==> src/rtl/rf_writeback_arbiter_pkg.sv <==
// rf_wb_pkg: shared widths and the queued write-back entry type
package rf_wb_pkg;
  localparam int DATA_W   = 32;
  localparam int ADDR_W   = 5;
  localparam int NUM_REGS = 32;
  localparam logic [ADDR_W-1:0] REG_ZERO = '0;
  typedef struct packed {
    logic              live;
    logic [ADDR_W-1:0] rd;
    logic [DATA_W-1:0] data;
  } wb_entry_t;
endpackage

==> src/rtl/rf_writeback_arbiter_if.sv <==
// rf_writeback_arbiter_if: ALU/slow-path sources and the RF write port
interface rf_writeback_arbiter_if #(parameter int DEPTH = 4);
  import rf_wb_pkg::*;
  localparam int CW = $clog2(DEPTH) + 1;
  logic                alu_valid;
  logic [ADDR_W-1:0]   alu_rd;
  logic [DATA_W-1:0]   alu_data;
  logic                lsu_valid;
  logic                lsu_ready;
  logic [ADDR_W-1:0]   lsu_rd;
  logic [DATA_W-1:0]   lsu_data;
  logic                RegWrite;
  logic [ADDR_W-1:0]   RD_Address;
  logic [DATA_W-1:0]   RDdata;
  logic [CW-1:0]       q_count;
  logic [NUM_REGS-1:0] pending_mask;
  modport master (
    output alu_valid, alu_rd, alu_data, lsu_valid, lsu_rd, lsu_data,
    input  lsu_ready, RegWrite, RD_Address, RDdata, q_count, pending_mask
  );
  modport slave (
    input  alu_valid, alu_rd, alu_data, lsu_valid, lsu_rd, lsu_data,
    output lsu_ready, RegWrite, RD_Address, RDdata, q_count, pending_mask
  );
endinterface

==> src/rtl/rf_writeback_arbiter_wb_fifo.sv <==
// wb_fifo: circular buffer of write-back entries with per-register squash
module wb_fifo
  import rf_wb_pkg::*;
#(
  parameter int DEPTH = 4
) (
  input  logic                  clk,
  input  logic                  rst_n,
  input  logic                  push_i,
  input  wb_entry_t             push_entry_i,
  input  logic                  pop_i,
  input  logic                  clr_en_i,
  input  logic [ADDR_W-1:0]     clr_rd_i,
  output logic [$clog2(DEPTH):0] count_o,
  output wb_entry_t             head_o,
  output logic [DEPTH-1:0]      live_o,
  output logic [ADDR_W-1:0]     rd_o [DEPTH]
);
  localparam int PW = $clog2(DEPTH);
  localparam int CW = PW + 1;
  wb_entry_t         mem_q [DEPTH];
  wb_entry_t         mem_d [DEPTH];
  logic [PW-1:0]     wr_q, rd_q;
  logic [CW-1:0]     cnt_q;
  // Free slots always have live=0 (cleared on pop), so live alone marks pending writes
  always_comb begin
    mem_d = mem_q;
    for (int i = 0; i < DEPTH; i++)
      if (clr_en_i && mem_q[i].rd == clr_rd_i) mem_d[i].live = 1'b0;
    if (pop_i) mem_d[rd_q].live = 1'b0;
    if (push_i) mem_d[wr_q] = push_entry_i;
  end
  // Storage, wrapping pointers and occupancy
  always_ff @(posedge clk or negedge rst_n) begin
    if (!rst_n) begin
      for (int i = 0; i < DEPTH; i++) mem_q[i] <= '0;
      wr_q  <= '0;
      rd_q  <= '0;
      cnt_q <= '0;
    end else begin
      mem_q <= mem_d;
      wr_q  <= wr_q + PW'(push_i);
      rd_q  <= rd_q + PW'(pop_i);
      cnt_q <= cnt_q + CW'(push_i) - CW'(pop_i);
    end
  end
  // Per-slot view for hazard mask generation
  always_comb begin
    for (int i = 0; i < DEPTH; i++) begin
      live_o[i] = mem_q[i].live;
      rd_o[i]   = mem_q[i].rd;
    end
  end
  assign count_o = cnt_q;
  assign head_o  = mem_q[rd_q];
endmodule

==> src/rtl/rf_writeback_arbiter.sv <==
// rf_writeback_arbiter: merges ALU and slow-path results onto the RF write port
module rf_writeback_arbiter
  import rf_wb_pkg::*;
#(
  parameter int DEPTH = 4
) (
  input  logic                   clk,
  input  logic                   rst_n,
  rf_writeback_arbiter_if.slave  bus
);
  localparam int CW = $clog2(DEPTH) + 1;
  logic [CW-1:0]       count;
  wb_entry_t           head, push_entry;
  logic [DEPTH-1:0]    live_vec;
  logic [ADDR_W-1:0]   rd_vec [DEPTH];
  logic                alu_w, xfer, empty, pop, emit_head, bypass, push;
  logic                we_q, we_d;
  logic [ADDR_W-1:0]   addr_q, addr_d;
  logic [DATA_W-1:0]   data_q, data_d;
  logic [NUM_REGS-1:0] pend;
  // Readiness looks at registered occupancy only, so a full queue never accepts
  assign bus.lsu_ready = rst_n & (count < CW'(DEPTH));
  // Priority: ALU, then queue head, then bypass of a lone slow write into an empty queue
  always_comb begin
    alu_w      = bus.alu_valid & (bus.alu_rd != REG_ZERO);
    xfer       = bus.lsu_valid & bus.lsu_ready;
    empty      = (count == '0);
    pop        = !alu_w & !empty;
    emit_head  = pop & head.live;
    bypass     = !alu_w & empty & xfer & (bus.lsu_rd != REG_ZERO);
    push       = xfer & (bus.lsu_rd != REG_ZERO) & !bypass & !(alu_w & (bus.lsu_rd == bus.alu_rd));
    push_entry = '{live: 1'b1, rd: bus.lsu_rd, data: bus.lsu_data};
    we_d       = alu_w | emit_head | bypass;
    addr_d     = alu_w ? bus.alu_rd : emit_head ? head.rd : bypass ? bus.lsu_rd : addr_q;
    data_d     = alu_w ? bus.alu_data : emit_head ? head.data : bypass ? bus.lsu_data : data_q;
  end
  // Registered RF write port; address/data hold when no write is emitted
  always_ff @(posedge clk or negedge rst_n) begin
    if (!rst_n) begin
      we_q   <= 1'b0;
      addr_q <= '0;
      data_q <= '0;
    end else begin
      we_q   <= we_d;
      addr_q <= addr_d;
      data_q <= data_d;
    end
  end
  // Hazard mask: registers targeted by live queued entries
  always_comb begin
    pend = '0;
    for (int i = 0; i < DEPTH; i++)
      if (live_vec[i]) pend[rd_vec[i]] = 1'b1;
  end
  wb_fifo #(.DEPTH(DEPTH)) u_fifo (
    .clk          (clk),
    .rst_n        (rst_n),
    .push_i       (push),
    .push_entry_i (push_entry),
    .pop_i        (pop),
    .clr_en_i     (alu_w),
    .clr_rd_i     (bus.alu_rd),
    .count_o      (count),
    .head_o       (head),
    .live_o       (live_vec),
    .rd_o         (rd_vec)
  );
  assign bus.RegWrite     = we_q;
  assign bus.RD_Address   = addr_q;
  assign bus.RDdata       = data_q;
  assign bus.q_count      = count;
  assign bus.pending_mask = pend;
endmodule

==> src/flat_wrapper.sv <==
// flat-port wrapper written by rule: the top's interface ports become plain ports
module rf_writeback_arbiter_flat import rf_wb_pkg::*;
#(
  parameter int DEPTH = 4
)
  (clk, rst_n, bus_alu_valid, bus_alu_rd, bus_alu_data, bus_lsu_valid, bus_lsu_rd, bus_lsu_data, bus_lsu_ready, bus_RegWrite, bus_RD_Address, bus_RDdata, bus_q_count, bus_pending_mask);
  rf_writeback_arbiter_if #(.DEPTH(DEPTH)) bus_i ();
  input  logic clk;
  input  logic rst_n;
  input wire logic [$bits(bus_i.alu_valid)-1:0] bus_alu_valid;
  input wire logic [$bits(bus_i.alu_rd)-1:0] bus_alu_rd;
  input wire logic [$bits(bus_i.alu_data)-1:0] bus_alu_data;
  input wire logic [$bits(bus_i.lsu_valid)-1:0] bus_lsu_valid;
  input wire logic [$bits(bus_i.lsu_rd)-1:0] bus_lsu_rd;
  input wire logic [$bits(bus_i.lsu_data)-1:0] bus_lsu_data;
  output wire logic [$bits(bus_i.lsu_ready)-1:0] bus_lsu_ready;
  output wire logic [$bits(bus_i.RegWrite)-1:0] bus_RegWrite;
  output wire logic [$bits(bus_i.RD_Address)-1:0] bus_RD_Address;
  output wire logic [$bits(bus_i.RDdata)-1:0] bus_RDdata;
  output wire logic [$bits(bus_i.q_count)-1:0] bus_q_count;
  output wire logic [$bits(bus_i.pending_mask)-1:0] bus_pending_mask;
  assign bus_i.alu_valid = bus_alu_valid;
  assign bus_i.alu_rd = bus_alu_rd;
  assign bus_i.alu_data = bus_alu_data;
  assign bus_i.lsu_valid = bus_lsu_valid;
  assign bus_i.lsu_rd = bus_lsu_rd;
  assign bus_i.lsu_data = bus_lsu_data;
  assign bus_lsu_ready = bus_i.lsu_ready;
  assign bus_RegWrite = bus_i.RegWrite;
  assign bus_RD_Address = bus_i.RD_Address;
  assign bus_RDdata = bus_i.RDdata;
  assign bus_q_count = bus_i.q_count;
  assign bus_pending_mask = bus_i.pending_mask;
  rf_writeback_arbiter #(.DEPTH(DEPTH)) u_core (.clk(clk), .rst_n(rst_n), .bus(bus_i));
endmodule
==> config.mk <==
export PLATFORM = asap7
export DESIGN_NAME = rf_writeback_arbiter_flat
export DESIGN_NICKNAME = d
export VERILOG_FILES = /design/src/rtl/rf_writeback_arbiter_pkg.sv /design/src/rtl/rf_writeback_arbiter_if.sv /design/src/rtl/rf_writeback_arbiter_wb_fifo.sv /design/src/rtl/rf_writeback_arbiter.sv /design/src/flat_wrapper.sv
export SDC_FILE = /design/constraint.sdc
export NUM_CORES = 1
export LEC_CHECK = 0
export ABC_AREA = 1
export BUFFER_PORTS_ARGS = -buffer_cell BUFx2_ASAP7_75t_R
export CORE_MARGIN = 1
export CORE_UTILIZATION = 60
export CORNER = BC
export DETAILED_ROUTE_END_ITERATION = 8
export PLACE_DENSITY = 0.81
export SLEW_MARGIN = 20
export SYNTH_ARGS = -nofsm -noshare
export SYNTH_HDL_FRONTEND = slang
export SYNTH_HIERARCHICAL = 1
export SYNTH_MINIMUM_KEEP_SIZE = 0
export SYNTH_SLANG_ARGS = --single-unit
==> constraint.sdc <==
# times in ps, capacitances in fF
create_clock -name clk -period 359 [get_ports clk]
set_clock_uncertainty 5 [all_clocks]
set_input_delay 71.8 -clock clk [delete_from_list [all_inputs] [get_ports clk]]
set_output_delay 71.8 -clock clk [all_outputs]
set_load 3 [all_outputs]
==> Word-level counts from Yosys, hierarchy flattened <==
Cells that the tools add are included.
{ "word_totals": {"elab_cells": 110, "reg_bits": 197} }
{ "op_classes": {"n_eq_ne": 5, "n_reduce_logical": 18, "order_cmp": 13, "muxes": 33, "bitwise_logic": 19, "n_addsub": 4} }
{ "op_table": {"columns": ["operator", "count"], "rows": [
  ["152-bit bitwise mux", 2],
  ["152-bit 2-to-1 mux", 2],
  ["32-bit 2-to-1 mux", 7],
  ["38-bit demux with 2-bit select", 2],
  ["38-bit 2-to-1 mux", 4],
  ["32-bit bitwise OR", 3],
  ["38-bit binary-select mux with 2-bit select", 1],
  ["5-bit equality test", 5],
  ["5-bit by 6-bit less-than comparator with 1-bit output (second input constant)", 4],
  ["1-bit demux with 5-bit select", 4],
  ["5-bit by 1-bit >= comparator with 1-bit output (second input constant)", 4],
  ["5-bit 2-to-1 mux", 3],
  ["1-bit bitwise AND", 12],
  ["1-bit logical AND", 10],
  ["5-bit nonzero test", 2],
  ["1-bit 2-to-1 mux", 8],
  ["3-bit >= comparator (second input constant)", 2],
  ["3-bit by 1-bit less-than comparator with 1-bit output (second input constant)", 2],
  ["2-bit inverter with 3-bit output", 2],
  ["2-bit by 1-bit adder with 2-bit output", 2],
  ["1-bit zero test", 4],
  ["3-bit by 1-bit adder with 3-bit output", 1],
  ["3-bit zero test", 1],
  ["3-bit less-than comparator (second input constant)", 1],
  ["3 further kinds", 4]
]} }

==> Logic depth before layout (Yosys ltp) <==
Gate-level depths: netlist of run 1.
{ "depth": {"depth_word": 11, "mapped_depth": 13, "ltp_nobuf": 12} }

==> Modules after synthesis <==
Netlist of run 1, hierarchy kept.
{ "modules_own_cells": {"columns": ["module", "instances", "cells_each", "area_each_um2"], "rows": [
  ["wb_fifo", 1, 838, 121.845],
  ["rf_writeback_arbiter", 1, 636, 72.754]
]} }

==> Least setup slack after synthesis of run 1 <==
OpenSTA, ideal clock, no wires.
{ "synth_timing": {"path_kind": "flip-flop to flip-flop", "startpoint": "reg u_core.u_fifo.cnt_q[1] (netlist: u_core/u_fifo/count_o[1])", "endpoint": "reg u_core.u_fifo.cnt_q[2] (netlist: u_core/u_fifo/count_o[2])", "t_arrival_ps": 296.6, "slack_ps": 42.7, "path_stages_with_launch": 12, "required_time_ps": 339.3, "cell_sequence": "DFFASRHQNx1 INVx1 OR3x1 BUFx3 INVx1 NOR2x2 BUFx4f XOR2x2 NOR2x1 FAx1 XOR2x2 XOR2x2"} }
{ "synth_rtl": {"columns": ["element", "line_no", "source"], "rows": [
  ["start: declaration", "rf_writeback_arbiter_wb_fifo.sv:24", "logic [CW-1:0] cnt_q;"],
  ["start signal: assignment", "rf_writeback_arbiter_wb_fifo.sv:44", "cnt_q <= cnt_q + CW'(push_i) - CW'(pop_i);"],
  ["3-bit zero test", "rf_writeback_arbiter.sv:27", "empty = (count == '0);"],
  ["1-bit zero test", "rf_writeback_arbiter.sv:28", "pop = !alu_w & !empty;"],
  ["1-bit bitwise AND", "rf_writeback_arbiter.sv:28", null],
  ["named net u_core.pop", "rf_writeback_arbiter.sv:16", "logic alu_w, xfer, empty, pop, emit_head, bypass, push;"],
  ["3-bit by 1-bit subtractor with 3-bit output", "rf_writeback_arbiter_wb_fifo.sv:44", null]
]} }
The timed path passes the listed nets, and every way through them passes these cells.
A chain may end at the register's enable or synchronous reset.

==> Worst setup path after layout of run 1 <==
{ "layout_timing": {"startpoint": "reg u_core.u_fifo.mem_q (netlist bit u_core/u_fifo/rd_o[17])", "endpoint": "out bus_pending_mask[19]"} }
{ "layout_between": {"elab_chain_len": 11} }
{ "layout_lines": {"columns": ["element", "line_no", "source"], "rows": [
  ["start: declaration", "rf_writeback_arbiter_wb_fifo.sv:21", "wb_entry_t mem_q [DEPTH];"],
  ["start signal: assignment", "rf_writeback_arbiter_wb_fifo.sv:41", "mem_q <= mem_d;"],
  ["5-bit by 6-bit less-than comparator with 1-bit output (not written as such) or 5-bit by 1-bit >= comparator with 1-bit output (tied branches)", "rf_writeback_arbiter.sv:53", "if (live_vec[i]) pend[rd_vec[i]] = 1'b1;"],
  ["1-bit logical AND (not written as such)", "rf_writeback_arbiter.sv:53", null],
  ["1-bit 2-to-1 mux (not written as such)", "rf_writeback_arbiter.sv:53", null],
  ["1-bit demux with 5-bit select *", "rf_writeback_arbiter.sv:53", null],
  ["32-bit 2-to-1 mux *", "rf_writeback_arbiter.sv:53", null],
  ["32-bit bitwise OR (no source line)", null, null],
  ["32-bit 2-to-1 mux *", "rf_writeback_arbiter.sv:53", null],
  ["32-bit bitwise OR (no source line)", null, null],
  ["32-bit 2-to-1 mux *", "rf_writeback_arbiter.sv:53", null],
  ["32-bit bitwise OR (no source line)", null, null],
  ["32-bit 2-to-1 mux *", "rf_writeback_arbiter.sv:53", null],
  ["end: declaration", "flat_wrapper.sv:21", "output wire logic [$bits(bus_i.pending_mask)-1:0] bus_pending_mask;"]
]} }
Mark *: on every way between the ends. The rest lies on a longest branch, timed or not.

==> metrics.txt, run 1 <==
FMAX=3.04 GHz; Via Count=~14000; crit path kind=flip-flop to output port; Setup WS post-layout=around 30 ps; GRT overflow=0; Initial Utilization=60.7%; core box area=320 um2; Sequential Area=74.7 um2; Post-CTS Hold Fix Bufs=0; Peak VDD IR=a little under 0.009 V; multi-input logic area=just over 100 um2; Clk Latency, worst-skew pair=about 66 ps; Clock Tree Buf Depth=2; share of post-route cells with drive strength above 1=27.2%; period utilisation layout=a little over 90%; Fill cells=about 1700; detailed-route DRC error count=0; combinational share of power=54.8%; post-synthesis area per instance=around 0.13 um2; switching share of power=41.9%; mapped cell area=195 um2; first-pass GRT wire length=6730 um; I/O pins=152; Root Buffer=BUFx4; CTS resizes=0; Main synth FF type=DFFASRHQNx1; Layout Utilization=slightly below 70%; clock sink total=around 200; Setup TNS=0 ps; final net count=1836; Worst Path Required=282 ps; FP Rows=66; setup repair bufs after CTS=0; Slew headroom=8.30%; max cap viols=0; ant diodes=0; vias per std cell=7.45; drt wl/cell=about 2.3 um; Hold Slack=roughly 18 ps; vias in the first global route=12923; yosys warns=34; Die Width=20.0 um; FFs w/ async S/R, synth=100%; Slew Viols, Final=0; clock share of power=around an eighth; Slew @ Worst Pin=293 ps; critical path launch point type=flip-flop; dpl ws=40.9 ps; DRC violation total after the first TritonRoute iteration=312; Layout area overhead=12.0%; CTS buffer count=17; Seq/Total Area, Yosys=38.4%; first-pass detailed-route iteration total=3; CP endpoint kind=output port; RSZ-0062 raised after global routing=no; Power Density=24200 nW/um2; library cells used by synthesis=37; Static Leak=0.111 uW; Routed WL=~4300 um; Worst Hold Class=input pin to flip-flop; CTS tree=built; Total GRT Usage=between 10% and 20%; Clock transition at path regs=about 18 ps; post-route cell area=approximately 220 um2; dpl hpwl=2910 um; placed cell area=212 um2; P_int=roughly 3100 uW; Syn Inst Count=1474; CP arrival=252 ps; #FFs+latches synth=197; Post-DRT Antenna Nets=0; largest net degree at the start of global routing=102; Final Setup Violations=0; sw power=2210 uW; GP Congestion=about 0.59; H-tree lvl count=4; status=completed; CP Max Fanout=5; Final Hold Vio Count=0; crit path time final=329 ps; Port Buffers=151; die height=20.0 um; Reg power frac=32.7%; die area=400 um2
power groups by stage:
stage	clock network, uW	registers, uW	logic (uW)
after floorplan	0	1690	2570
after global placement	0	1730	2830
after detailed placement	0	1740	2860
after CTS	665	1720	2870
after global routing	687	1740	2990
final	663	1720	2880
worst max-delay path: stages (launching register included):
cell and delay (ps):
DFFASRHQNx1 56, INVx1 25, INVx1 17, AND3x1 20, AND2x2 18, AO21x1 16, OR2x2 16, BUFx2 16
cells in the mapped netlist, types with 3 or more instances:
cell           n  area share [%]
NOR2x1        93             4.2
INVx1        144             3.2
XNOR2x2        3            0.25
OA21x2        96             5.0
OAI21x1       75             4.5
NAND2x1      195             8.8
AO31x2        34             4.1
OR2x2         62             2.8
BUFx6f         9            0.67
AND2x2        36             1.6
AOI21x1       44             2.6
DFFASRHQNx1  197              38
NOR3x1         8            0.66
BUFx2         79             3.0
BUFx3         23             1.0
NAND3x1        3            0.25
AO22x1        32             2.2
OR3x1          3            0.13
XOR2x2        26             2.1
AND3x1        51             2.3
AOI22x1        3            0.22
AO21x1       236              11
NOR2x2         3            0.22
cell usage in the layout, fill, tap and decap left out, types with 8 or more instances in the layout:
| master | synthesis | routed |
|---|---|---|
| AO21x1 | 236 | 236 |
| TIEHIx1 | 2 | 201 |
| DFFASRHQNx1 | 197 | 197 |
| NAND2x1 | 195 | 193 |
| BUFx2 | 79 | 150 |
| INVx1 | 144 | 144 |
| OA21x2 | 96 | 96 |
| NOR2x1 | 93 | 93 |
| OAI21x1 | 75 | 75 |
| OR2x2 | 62 | 62 |
| AND3x1 | 51 | 50 |
| AOI21x1 | 44 | 44 |
| AND2x2 | 36 | 36 |
| AO31x2 | 34 | 34 |
| AO22x1 | 32 | 32 |
| XOR2x2 | 26 | 26 |
| BUFx10 | 0 | 16 |
| BUFx3 | 23 | 15 |
| BUFx6f | 9 | 14 |
| NOR3x1 | 8 | 8 |
routing by layer:
layer,global-route usage [%],up-vias,wire length (um)
M1,-,5199,-
M2,29.7,7735,1480
M3,26.7,1093,2140
M4,3.44,132,498
M5,3.52,0,159
M6,0,0,0
M7,0,-,0
layout make-up:
cell class / instances / share of cell area [%]
Tap cell: 132 / 1.77
Multi-Input combinational cell: 1013 / 47.7
Sequential cell: 197 / 34.3
Inverter: 147 / 2.98
Clock buffer: 20 / 1.84
Tie cell: 201 / 4.04
Clock inverter: 11 / 0.770
Timing Repair Buffer: 180 / 6.61
cell families after synthesis:
kind of cell	synth area share, %
AO/OA/AOI/OAI	29.5
AND/OR/NAND/NOR	21.4
buffers and inverters	8.23
flip-flops	38.4
XOR/XNOR	2.39
other	0.0450
adder cells (fa/ha/maj)	0.105
path summary, 6_finish.rpt:
path	startpoint	end	slack (ps)	cells past startpoint
max in group asynchronous	rst_n	u_core/u_fifo/count_o[1]	138	3
setup / recovery	u_core/u_fifo/rd_o[17]	bus_pending_mask[19]	30	7
min in group asynchronous	rst_n	u_core/bus.RDdata[19]	37	2
setup reg to reg	u_core/u_fifo/count_o[1]	u_core/u_fifo/live_o[3]	31	10
hold reg to reg	u_core/u_fifo/mem_q[14]	u_core/u_fifo/mem_q[14]	43	2
hold / removal	bus_lsu_data[21]	u_core/u_fifo/mem_q[135]	18	2
state kept, by name, indices dropped and copies added (netlist names):
name,flops
u_core/u_fifo/live_o,4
u_core/bus.RDdata,32
u_core/u_fifo/mem_q,128
u_core/u_fifo/rd_o,20
u_core/u_fifo/count_o,3
u_core/bus.RD_Address,5
u_core/u_fifo/rd_q,2
u_core/u_fifo/wr_q,2
u_core/bus.RegWrite,1
through the flow:
stage	power, uW	cells
after floorplan	4260	1673
after global placement	4560	1870
after detailed placement	4590	1870
after CTS	5250	1901
after global routing	5420	1901
final	5270	1901
No activity file was read; power rests on OpenSTA's default activity.
==> run 2: changes to the inputs <==
ABC_AREA = default   (was 1)
PLACE_DENSITY = 0.82   (was 0.81)
==> metrics.txt, run 2 <==
status=completed (unchanged); Worst R2R End=u_core/bus.RDdata[19] (was u_core/u_fifo/live_o[3]); GP Congestion=0.614 (was 0.587); Worst Path Required=282 ps (about the same); Peak VDD IR=0.00975 V (was 0.00866 V); largest net degree at the start of global routing=122 (was 102); Main synth FF type=DFFASRHQNx1 (unchanged); mapped cell area=184 um2 (was 195 um2); post-synthesis area per instance=0.131 um2 (was 0.132 um2); commonest non-fill, non-tap cell in the layout=AO21x1 (unchanged); Worst Hold Class=input pin to async pin (was input pin to flip-flop); GRT overflow=0 (unchanged); most common library cells after synthesis=209 x AO21x1, 197 x DFFASRHQNx1, 190 x INVx1, 96 x NOR2x1 (was 236 x AO21x1, 197 x DFFASRHQNx1, 195 x NAND2x1, 144 x INVx1, 96 x OA21x2); synth top area cells=DFFASRHQNx1 41%, AO21x1 9.9%, NOR2x1 4.6% (was DFFASRHQNx1 38%, AO21x1 11%, NAND2x1 8.8%); CP arrival=251 ps (was 252 ps); dpl hpwl=2910 um (about the same); share of post-route cells with drive strength above 1=23.9% (was 27.2%); crit path kind=flip-flop to output port (unchanged); FMAX=3.05 GHz (was 3.04 GHz); Clock Tree Buf Depth=2 (unchanged); Total GRT Usage=13.5% (was 12.9%); core box area=301 um2 (was 320 um2); Final Hold Vio Count=0 (unchanged); CTS resizes=0 (unchanged); Seq/Total Area, Yosys=40.6% (was 38.4%); Post-DRT Antenna Nets=0 (unchanged); CP endpoint kind=output port (unchanged); CP Max Fanout=8 (was 5); FP Rows=64 (was 66); ant diodes=0 (unchanged); die area=381 um2 (was 400 um2); Layout area overhead=13.0% (was 12.0%); Static Leak=0.103 uW (was 0.111 uW); drt wl/cell=2.35 um (was 2.25 um); period utilisation layout=91.3% (was 91.6%); library cells used by synthesis=38 (was 37); Slew Viols, Final=0 (unchanged); FFs w/ async S/R, synth=100% (unchanged); first-pass GRT wire length=6680 um (was 6730 um); placed cell area=201 um2 (was 212 um2); #FFs+latches synth=197 (unchanged); clock share of power=13.1% (was 12.6%); P_int=2960 uW (was 3060 uW); number of flip-flops under the largest register name=128 (unchanged); Die Width=19.5 um (was 20.0 um); final net count=1770 (was 1836); post-route cell area=208 um2 (was 218 um2); Reg power frac=33.2% (was 32.7%); Port Buffers=151 (unchanged); worst flop-to-flop path startpoint=u_core/u_fifo/rd_q[1] (was u_core/u_fifo/count_o[1]); crit path time final=328 ps (was 329 ps); RSZ-0062 raised after global routing=no (unchanged); Via Count=14365 (was 14159); Routed WL=4310 um (was 4280 um); yosys warns=34 (unchanged); H-tree lvl count=4 (unchanged); Post-CTS Hold Fix Bufs=0 (unchanged); commonest cells after routing, fill and taps aside=209 x AO21x1, 201 x TIEHIx1, 197 x DFFASRHQNx1, 190 x INVx1, 150 x BUFx2 (was 236 x AO21x1, 201 x TIEHIx1, 197 x DFFASRHQNx1, 193 x NAND2x1, 150 x BUFx2); Initial Utilization=61.0% (was 60.7%); CP Cell Sequence=INVx1, INVx1, AND3x1, AO22x1, AO221x1, BUFx2 (was INVx1, INVx1, AND3x1, AND2x2, AO21x1, OR2x2, BUFx2); vias in the first global route=12716 (was 12923); Max stage delay on crit path=57 ps (was 56 ps); most frequent CP cell=INVx1 (unchanged); Hold Slack=7.46 ps (was 18.1 ps); critical path launch point type=flip-flop (unchanged); clock sink total=197 (unchanged); Final Setup Violations=0 (unchanged); Syn Inst Count=1409 (was 1474); detailed-route DRC error count=0 (unchanged); setup repair bufs after CTS=0 (unchanged); Clock transition at path regs=16 ps (was 18 ps); vias per std cell=7.84 (was 7.45); Setup TNS=0 ps (unchanged); Slew @ Worst Pin=169 ps (was 293 ps); most common cell in the netlist=AO21x1 (unchanged); Fill cells=1612 (was 1728); leading area contributor after synthesis=DFFASRHQNx1 (unchanged); Biggest register=u_core/u_fifo/mem_q (unchanged); CTS tree=built (unchanged); Slew headroom=47.1% (was 8.30%); reg2reg path depth=8 (was 10); Clk Latency, worst-skew pair=66 ps (about the same); switching share of power=42.0% (was 41.9%); Critical path buffers and inverters=3 (unchanged); Power Density=24600 nW/um2 (was 24200 nW/um2); Root Buffer=BUFx4 (unchanged); R2R Setup Slk=56 ps (was 31 ps); max cap viols=0 (unchanged); first-pass detailed-route iteration total=5 (was 3); die height=19.5 um (was 20.0 um); Top Family by Delay on Critical Path=flip-flops (was buffers and inverters); I/O pins=152 (unchanged); sw power=2140 uW (was 2210 uW); DRC violation total after the first TritonRoute iteration=417 (was 312); share of the synthesized area in the top cell type=40.6% (was 38.4%); CTS buffer count=17 (unchanged); combinational share of power=53.7% (was 54.8%); Slowest cell on crit path=DFFASRHQNx1 (unchanged)
run 2: layer usage:
metal | track usage, % | vias to the layer above | routed length (um)
M4 | 3.38 | 122 | 643
M7 | 0 | - | 0
M2 | 32.5 | 7877 | 1450
M3 | 27.5 | 1292 | 2100
M5 | 2.83 | 0 | 114
M1 | - | 5074 | -
M6 | 0 | 0 | 0
run 2: kinds of logic (layout without fill, tap and decap cells):
family | after synthesis | count (layout) | synth area share (%)
xor gates and xnor gates | 29 | 29 | 2.53
other | 2 | 201 | 0.0476
and+or+nand+nor | 419 | 419 | 20.1
DFF | 197 | 197 | 40.6
AOI/OAI and AO/OA | 450 | 450 | 26.5
adders and majority gates | 1 | 1 | 0.111
buffers and inverters | 311 | 407 | 10.1
run 2: worst max path at each step:
stage                           startpoint                       end  slack, ps  cells past startpoint
floorplan                    bus_alu_rd[4]  u_core/u_fifo/count_o[2]         48                     11
global placement             bus_alu_rd[4]  u_core/u_fifo/mem_q[119]         35                     11
detailed placement           bus_alu_rd[4]  u_core/u_fifo/mem_q[119]         31                     11
CTS                 u_core/u_fifo/rd_o[11]      bus_pending_mask[16]         36                      6
global route        u_core/u_fifo/rd_o[11]      bus_pending_mask[16]         26                      6
finish              u_core/u_fifo/rd_o[10]      bus_pending_mask[16]         31                      6
run 2: power groups by stage:
stage	Combinational (uW)	Sequential [uW]	Clock, uW
final	2740	1690	667
after global routing	2830	1710	689
after CTS	2710	1690	667
after detailed placement	2700	1710	0
after global placement	2660	1710	0
after floorplan	2400	1670	0
run 2: worst reg2reg max path: stages (launching register included):
cell	delay [ps]
DFFASRHQNx1	72
NAND2x1	10
OA211x2	28
AO21x1	20
OA31x2	24
BUFx3	44
OAI22x1	62
AOI21x1	12
OAI21x1	12
run 2: stage by stage:
step                std cells  setup slack (ps)  utilization, %  total power (uW)
floorplan                1608              48.3               -              4070
global placement         1799              35.0            66.7              4370
detailed placement       1799              31.0            66.7              4400
CTS                      1831              35.7            68.8              5070
global route             1832              26.3            68.9              5240
finish                   1832              31.3            68.9              5100
run 2: layout make-up:
type	instances	area, um2	area share [%]
Clock buffer	18	3.54	1.71
Clock inverter	14	3.03	1.46
Inverter	194	8.54	4.11
Multi-Input combinational cell	899	90.9	43.7
Sequential cell	197	74.7	35.9
Tap cell	128	3.73	1.80
Tie cell	201	8.79	4.23
Timing Repair Buffer	181	14.6	7.02
